`src/rtl/lrc_idle_timer.sv`:
```
// Counts consecutive idle cycles inside a frame; expire_o_c fires on the
// cycle whose edge would bring the count up to TIMEOUT.
module lrc_idle_timer #(
    parameter int unsigned TIMEOUT = 255
) (
    input  logic clk,
    input  logic rst_n,
    input  logic clear_i,
    input  logic en_i,
    output logic expire_o_c
);

    localparam int unsigned CW = $clog2(TIMEOUT + 1);

    logic [CW-1:0] cnt_q;
    logic [CW-1:0] cnt_d;

    assign expire_o_c = en_i && !clear_i && (cnt_q == CW'(TIMEOUT - 1));

    always_comb begin
        cnt_d = cnt_q;
        if (clear_i || expire_o_c) begin
            cnt_d = '0;
        end else if (en_i) begin
            cnt_d = cnt_q + CW'(1);
        end
    end

    always_ff @(posedge clk or negedge rst_n) begin
        if (!rst_n) begin
            cnt_q <= '0;
        end else begin
            cnt_q <= cnt_d;
        end
    end

endmodule

```
`config.mk`:
```
export PLATFORM = asap7
export DESIGN_NAME = lrc_idle_timer
export DESIGN_NICKNAME = d
export VERILOG_FILES = /design/src/rtl/lrc_idle_timer.sv
export SDC_FILE = /design/constraint.sdc
export NUM_CORES = 1
export LEC_CHECK = 0
export BUFFER_PORTS_ARGS = -buffer_cell BUFx2_ASAP7_75t_R
export CORE_UTILIZATION = 25
export CORNER = TC
export CTS_BUF_LIST = BUFx8_ASAP7_75t_R
export CTS_CLUSTER_DIAMETER = 10
export CTS_CLUSTER_SIZE = 40
export DETAILED_ROUTE_END_ITERATION = 12
export PLACE_DENSITY_LB_ADDON = 0.2
export SYNTH_ARGS = -nofsm -noshare
export SYNTH_HDL_FRONTEND = slang
export SYNTH_SLANG_ARGS = --single-unit
```
`constraint.sdc`:
```
# times in ps, capacitances in fF
create_clock -name clk -period 335 [get_ports clk]
set_clock_uncertainty 10 [all_clocks]
set_input_delay 33.5 -clock clk [delete_from_list [all_inputs] [get_ports clk]]
set_output_delay 33.5 -clock clk [all_outputs]
set_load 1 [all_outputs]
```
==> results of run 1 <==
==> cell usage in the layout (no fill, tap or decap), types with 2 or more instances in the layout <==
master | netlist | final
BUFx8 | 0 | 3
TIEHIx1 | 1 | 8
OR3x1 | 2 | 2
OR4x1 | 3 | 3
OAI21x1 | 5 | 5
XOR2x2 | 2 | 2
AND3x1 | 5 | 5
NOR2x1 | 2 | 2
OA211x2 | 2 | 2
AND2x2 | 2 | 2
NAND2x1 | 2 | 2
DFFASRHQNx1 | 8 | 8
BUFx2 | 1 | 6
==> Yosys cell counts (2+ instances only) <==
cell         number  area [um2]
NAND2x1           2       0.175
AND3x1            5       0.437
OA211x2           2       0.233
OAI21x1           5       0.583
XOR2x2            2       0.321
DFFASRHQNx1       8        3.03
AND2x2            2       0.175
OR3x1             2       0.175
NOR2x1            2       0.175
OR4x1             3       0.306
==> where the power goes <==
| part | leakage, nW | switching (mW) | internal [mW] |
|---|---|---|---|
| logic | 3.72 | 0.00309 | 0.00309 |
| clock network | 0.716 | 0.0105 | 0.0302 |
| registers | 1.16 | 0.00129 | 0.0176 |
==> metrics by stage <==
stage          hold slack, ps  area [um2]  worst slack [ps]  utilization  cells
6_report                 11.2        8.53              45.8        0.353     91
3_3_place_gp             24.5        7.86              82.0        0.325     86
5_1_grt                  14.4        8.53              38.6        0.353     91
4_1_cts                  12.6        8.53              44.9        0.353     91
2_1_floorplan            2.34        6.59              91.5            -     47
3_5_place_dp             24.8        7.86              82.5        0.325     86
==> layout make-up <==
class	instances	area, um2	share of cell area
Multi-Input combinational cell	29	3.09	0.362
Timing Repair Buffer	6	0.437	0.0513
Tie cell	8	0.350	0.0410
Sequential cell	8	3.03	0.356
Clock buffer	3	0.525	0.0615
Tap cell	36	1.05	0.123
Inverter	1	0.0437	0.00513
==> logic make-up (layout without fill, tap and decap cells) <==
family,after synthesis,in the layout,synth area share
buffers and inverters,2,10,0.0186
xor gates and xnor gates,3,3,0.0766
AOI/OAI and AO/OA,7,7,0.130
DFF,8,8,0.483
other,1,8,0.00696
and+or+nand+nor,19,19,0.285
==> per-layer routing <==
metal	wire length, um	vias up
M7	0	-
M6	0	0
M5	2	0
M4	9	6
M3	40	17
M2	43	212
M1	-	161
==> critical path: cells and delay by family, from the launching register on <==
family / cells / cell delay [ps]
flip-flops: 1 / 73
buffers and inverters: 1 / 20
AND/OR/NAND/NOR: 3 / 111
==> path summary, 6_finish.rpt <==
check / from / end / slack [ps] / cells after the start
setup / recovery: cnt_q[6]$_DFFE_PN0P_ / expire_o_c / 46 / 4
hold / removal: rst_n / cnt_q[7]$_DFFE_PN0P_ / 11 / 3
setup reg to reg: cnt_q[2]$_DFFE_PN0P_ / cnt_q[4]$_DFFE_PN0P_ / 82 / 4
hold reg to reg: cnt_q[3]$_DFFE_PN0P_ / cnt_q[3]$_DFFE_PN0P_ / 60 / 2
max in group asynchronous: rst_n / cnt_q[3]$_DFFE_PN0P_ / 293 / 3
min in group clk: clear_i / cnt_q[0]$_DFFE_PN0P_ / 15 / 3
==> flow_summary.ini, run 1 <==
[status]
status = completed

[worst_setup_path]
critical_path_peak_fanout = 4
cpPeakStageDelay_ps = 73
start_kind = flip-flop
worstPathArrival_ps = 246
critical_path.most_common_cell = OR4x1
timing.critical_path.to_type = output pin
crit_slowest_cell = DFFASRHQNx1
path_cells = OR4x1 > OR4x1 > NOR2x1 > BUFx2
worstSetupPathType = reg -> out
critPathRequiredTime_ps = 292

[die]
die-area_um2 = 49.2
coreArea_um2 = 24.1
std_cell_rows = 18
initial_utilization = 0.260
io_pins = 5
dieWidth_um = 7.01
dieHeight_um = 7.01

[layout]
finalNetCount = 61
largest_register_ff_count = 8
largestRegisters = cnt_q x8
largest_register = cnt_q
layout-area-overhead-vs-synth_pct = 35.7
fill_cells = 113
n_diodes = 0
share_of_layout_cells_above_drive_strength_1 = 0.345

[timing]
final.min_clock_period_ps = 289
tightest_slew_ps = 65.9
grt_setup_unrepaired = no
achievable-frequency_ghz = 3.46
final-setup-viol-count = 0
max-slew-margin-rel = 0.794
maxSlewViolCount = 0
timing.final.hold_violations = 0
fin_setup_tns_ps = 0
fin_crit_sh = 0.863

[pwr]
design_power_total_mw = 0.0658
p_per_area_mw_per_mm2 = 7710
power.static_leakage_nw = 5.60
peakVddDrop_mv = 2.94

[route]
wl_per_cell_um = 1.04
drtAntennaViolNets = 0
vias = 396
drtIter0Drc = 18
drcViolationCount = 0
detail_route.first_pass.iterations = 2
finalWirelength_um = 95
per_cell_via_count_in_the_routed_design = 4.35

[global_route]
globalRoutem2Util = 0.0655
m3_global_route_usage = 0.0430
global_route.usage.total = 0.0286
grt_max_degree = 9
grt_pass1_vias = 382
busiest_layer = M2
global_route_wire_length_before_repair_um = 165
m4_usage = 0.0227
globalRouteOverflowTotal = 0

[clocking]
cts.clk_slew.worst_paths_ps = 10
holdBufCountCts = 2
postCtsSetupRepairBufs = 0
cts_root_buf = BUFx8
clk_latency_ps = 41
cts.path.max_buffers = 2
clock_tree.htree_level_count = 1
cts_tree = built
cts_buffers = 3
post_cts_resized = 0
clkSinkCount = 8

[place]
gp_congestion = 0.457
buffer_ports.inserted = 4
dp.final_hpwl_um = 70.7

[synthesis]
syn-mean-instance-area_um2 = 0.157
synth-seq-area-share = 0.483
synth-main-ff-cell = DFFASRHQNx1
syn-instance-count = 40
ys.warnings.count = 1
synth.cell_area_um2 = 6.28
async_set_or_reset_register_ratio_after_synthesis = 1.00
synth.ff_latch_count = 8
yosysUniqueCellTypes = 17

[worst_hold_path]
tightest_hold_check_type = in -> async

[run]
timing.max_cap.violations = 0
No activity file was read; power rests on OpenSTA's default activity.
==> run 2, diff against run 1 <==
--- a/config.mk
+++ b/config.mk
@@ -13,6 +13,7 @@
 export CTS_CLUSTER_SIZE = 40
 export DETAILED_ROUTE_END_ITERATION = 12
 export PLACE_DENSITY_LB_ADDON = 0.2
+export RECOVER_POWER = 100
 export SYNTH_ARGS = -nofsm -noshare
 export SYNTH_HDL_FRONTEND = slang
 export SYNTH_SLANG_ARGS = --single-unit
==> run 2 against run 1 <==
  * Sequential power about the same
  * Total power shrank 0.24%
  * Critical path depth is the same
  * Combinational power fell by 3%
  * Via count decreased by 1.0%
  * Non-clock buffer count did not move
  * Worst setup slack improved by 2.3 ps
  * Routed wire length is the same
  * Sequential share of layout area rose by 0.24 points
  * Cell count stayed put
  * Sequential cell count unchanged
  * Hold slack worse by 0.071 ps
==> flow_summary.ini, run 2 (synthesized netlist as in run 1, its figures left out) <==
[route]
detail_route.first_pass.iterations = 2
drtAntennaViolNets = 0
per_cell_via_count_in_the_routed_design = 4.31
wl_per_cell_um = 1.04
drtIter0Drc = 14
vias = 392
drcViolationCount = 0
finalWirelength_um = 95

[layout]
fin_util = 0.351
largestRegisters = cnt_q x8
layout_common_cells = DFFASRHQNx1 (8), TIEHIx1 (8), BUFx2 (6)
largest_register = cnt_q
instances_no_fill = 91
share_of_layout_cells_above_drive_strength_1 = 0.345
layout-area-overhead-vs-synth_pct = 34.8
postLayoutCellArea_um2 = 8.47
finalNetCount = 61
largest_register_ff_count = 8
n_diodes = 0

[clocking]
clock_tree.htree_level_count = 1
cts.clk_slew.worst_paths_ps = 10
cts_root_buf = BUFx8
cts_buffers = 3
clkSinkCount = 8
cts_tree = built
cts.path.max_buffers = 2
post_cts_resized = 0
clk_latency_ps = 41

[global_route]
grt_max_degree = 9
global_route_wire_length_before_repair_um = 165
globalRouteOverflowTotal = 0
global_route.usage.total = 0.0286
grt_pass1_vias = 382

[worst_setup_path]
start_kind = flip-flop
critPathRequiredTime_ps = 292
worstSetupPathType = reg -> out
worstPathArrival_ps = 243
timing.critical_path.to_type = output pin
critical_path_peak_fanout = 4

[pwr]
power.static_leakage_nw = 5.52
power.net_switching_mw = 0.0149
pwr-share-seq = 0.288
p_int_mw = 0.0508
p_per_area_mw_per_mm2 = 7750
combinationalPowerShare = 0.091
power.share.clock = 0.620
power.switching_fraction = 0.226
peakVddDrop_mv = 2.94

[timing]
maxSlewViolCount = 0
timing.final.hold_violations = 0
grt_setup_unrepaired = no
fin_crit_sh = 0.857
fin_setup_tns_ps = 0
final.min_clock_period_ps = 287
achievable-frequency_ghz = 3.48
final-setup-viol-count = 0
max-slew-margin-rel = 0.792
min_setup_slack_post_route_ps = 48.0
tightest_slew_ps = 66.6

[die]
initial_utilization = 0.260
std_cell_rows = 18
dieHeight_um = 7.01
io_pins = 5
dieWidth_um = 7.01
die-area_um2 = 49.2
coreArea_um2 = 24.1

[place]
placement.cell_area_um2 = 7.86
dp_worst_setup_slack_ps = 82.5
dp.final_hpwl_um = 70.7
dp.cells = 86
gp_congestion = 0.457
buffer_ports.inserted = 4

[worst_hold_path]
tightest_hold_check_type = in -> async

[status]
status = completed

[run]
timing.max_cap.violations = 0
## run 2: cell types whose count changed in the layout (fill, tap and decap cells not counted)
cell | before | now
AND2x2 | 2 | 3
AND2x4 | 1 | 0
## run 2: routing by layer
metal	part of all wire	global-route usage	wire length, um	up-vias
M6	0	0	0	0
M1	-	-	-	161
M2	0.44	0.0655	42	206
M3	0.42	0.0430	40	19
M7	0	0	0	-
M4	0.11	0.0227	10	6
M5	0.021	0.0129	2	0
## run 2: through the flow
stage          hold WS (ps)  power (mW)
3_3_place_gp           24.5      0.0252
5_1_grt                14.4      0.0681
2_1_floorplan          2.34      0.0232
6_report               11.1      0.0656
3_5_place_dp           24.8      0.0250
4_1_cts                12.6      0.0668
## run 2: area by class of cell
class	instances	area (um2)
Inverter	1	0.0437
Fill cell	114	15.7
Multi-Input combinational cell	29	3.03
Sequential cell	8	3.03
Tap cell	36	1.05
Clock buffer	3	0.525
Timing Repair Buffer	6	0.437
Tie cell	8	0.350
## run 2: timing repair
item / in CTS / in global routing
hold endpoints to repair: 8 / 0
hold buffers: 2 / 0
setup buffers: 0 / 0
## run 2: power groups by stage
| stage | Clock, mW | Sequential [mW] | Combinational, mW |
|---|---|---|---|
| 2_1_floorplan | 0 | 0.0190 | 0.00416 |
| 4_1_cts | 0.0417 | 0.0189 | 0.00624 |
| 6_report | 0.0407 | 0.0189 | 0.00600 |
| 3_5_place_dp | 0 | 0.0192 | 0.00585 |
| 5_1_grt | 0.0427 | 0.0190 | 0.00643 |
| 3_3_place_gp | 0 | 0.0193 | 0.00590 |
## run 2: worst max-delay path, cell delays in order, from the launching register on
cell and delay (ps):
DFFASRHQNx1 73, OR4x1 45, OR4x1 50, NOR2x1 13, BUFx2 20
## run 2: path summary, 6_finish.rpt
check | startpoint | to | slack, ps | cells past startpoint
worst max-delay path | cnt_q[6]$_DFFE_PN0P_ | expire_o_c | 48 | 4
worst min-delay path | rst_n | cnt_q[7]$_DFFE_PN0P_ | 11 | 3
worst max register to register | cnt_q[6]$_DFFE_PN0P_ | cnt_q[5]$_DFFE_PN0P_ | 80 | 4
worst min register to register | cnt_q[3]$_DFFE_PN0P_ | cnt_q[3]$_DFFE_PN0P_ | 60 | 2
max in group asynchronous | rst_n | cnt_q[5]$_DFFE_PN0P_ | 293 | 3
min in group clk | clear_i | cnt_q[0]$_DFFE_PN0P_ | 13 | 3
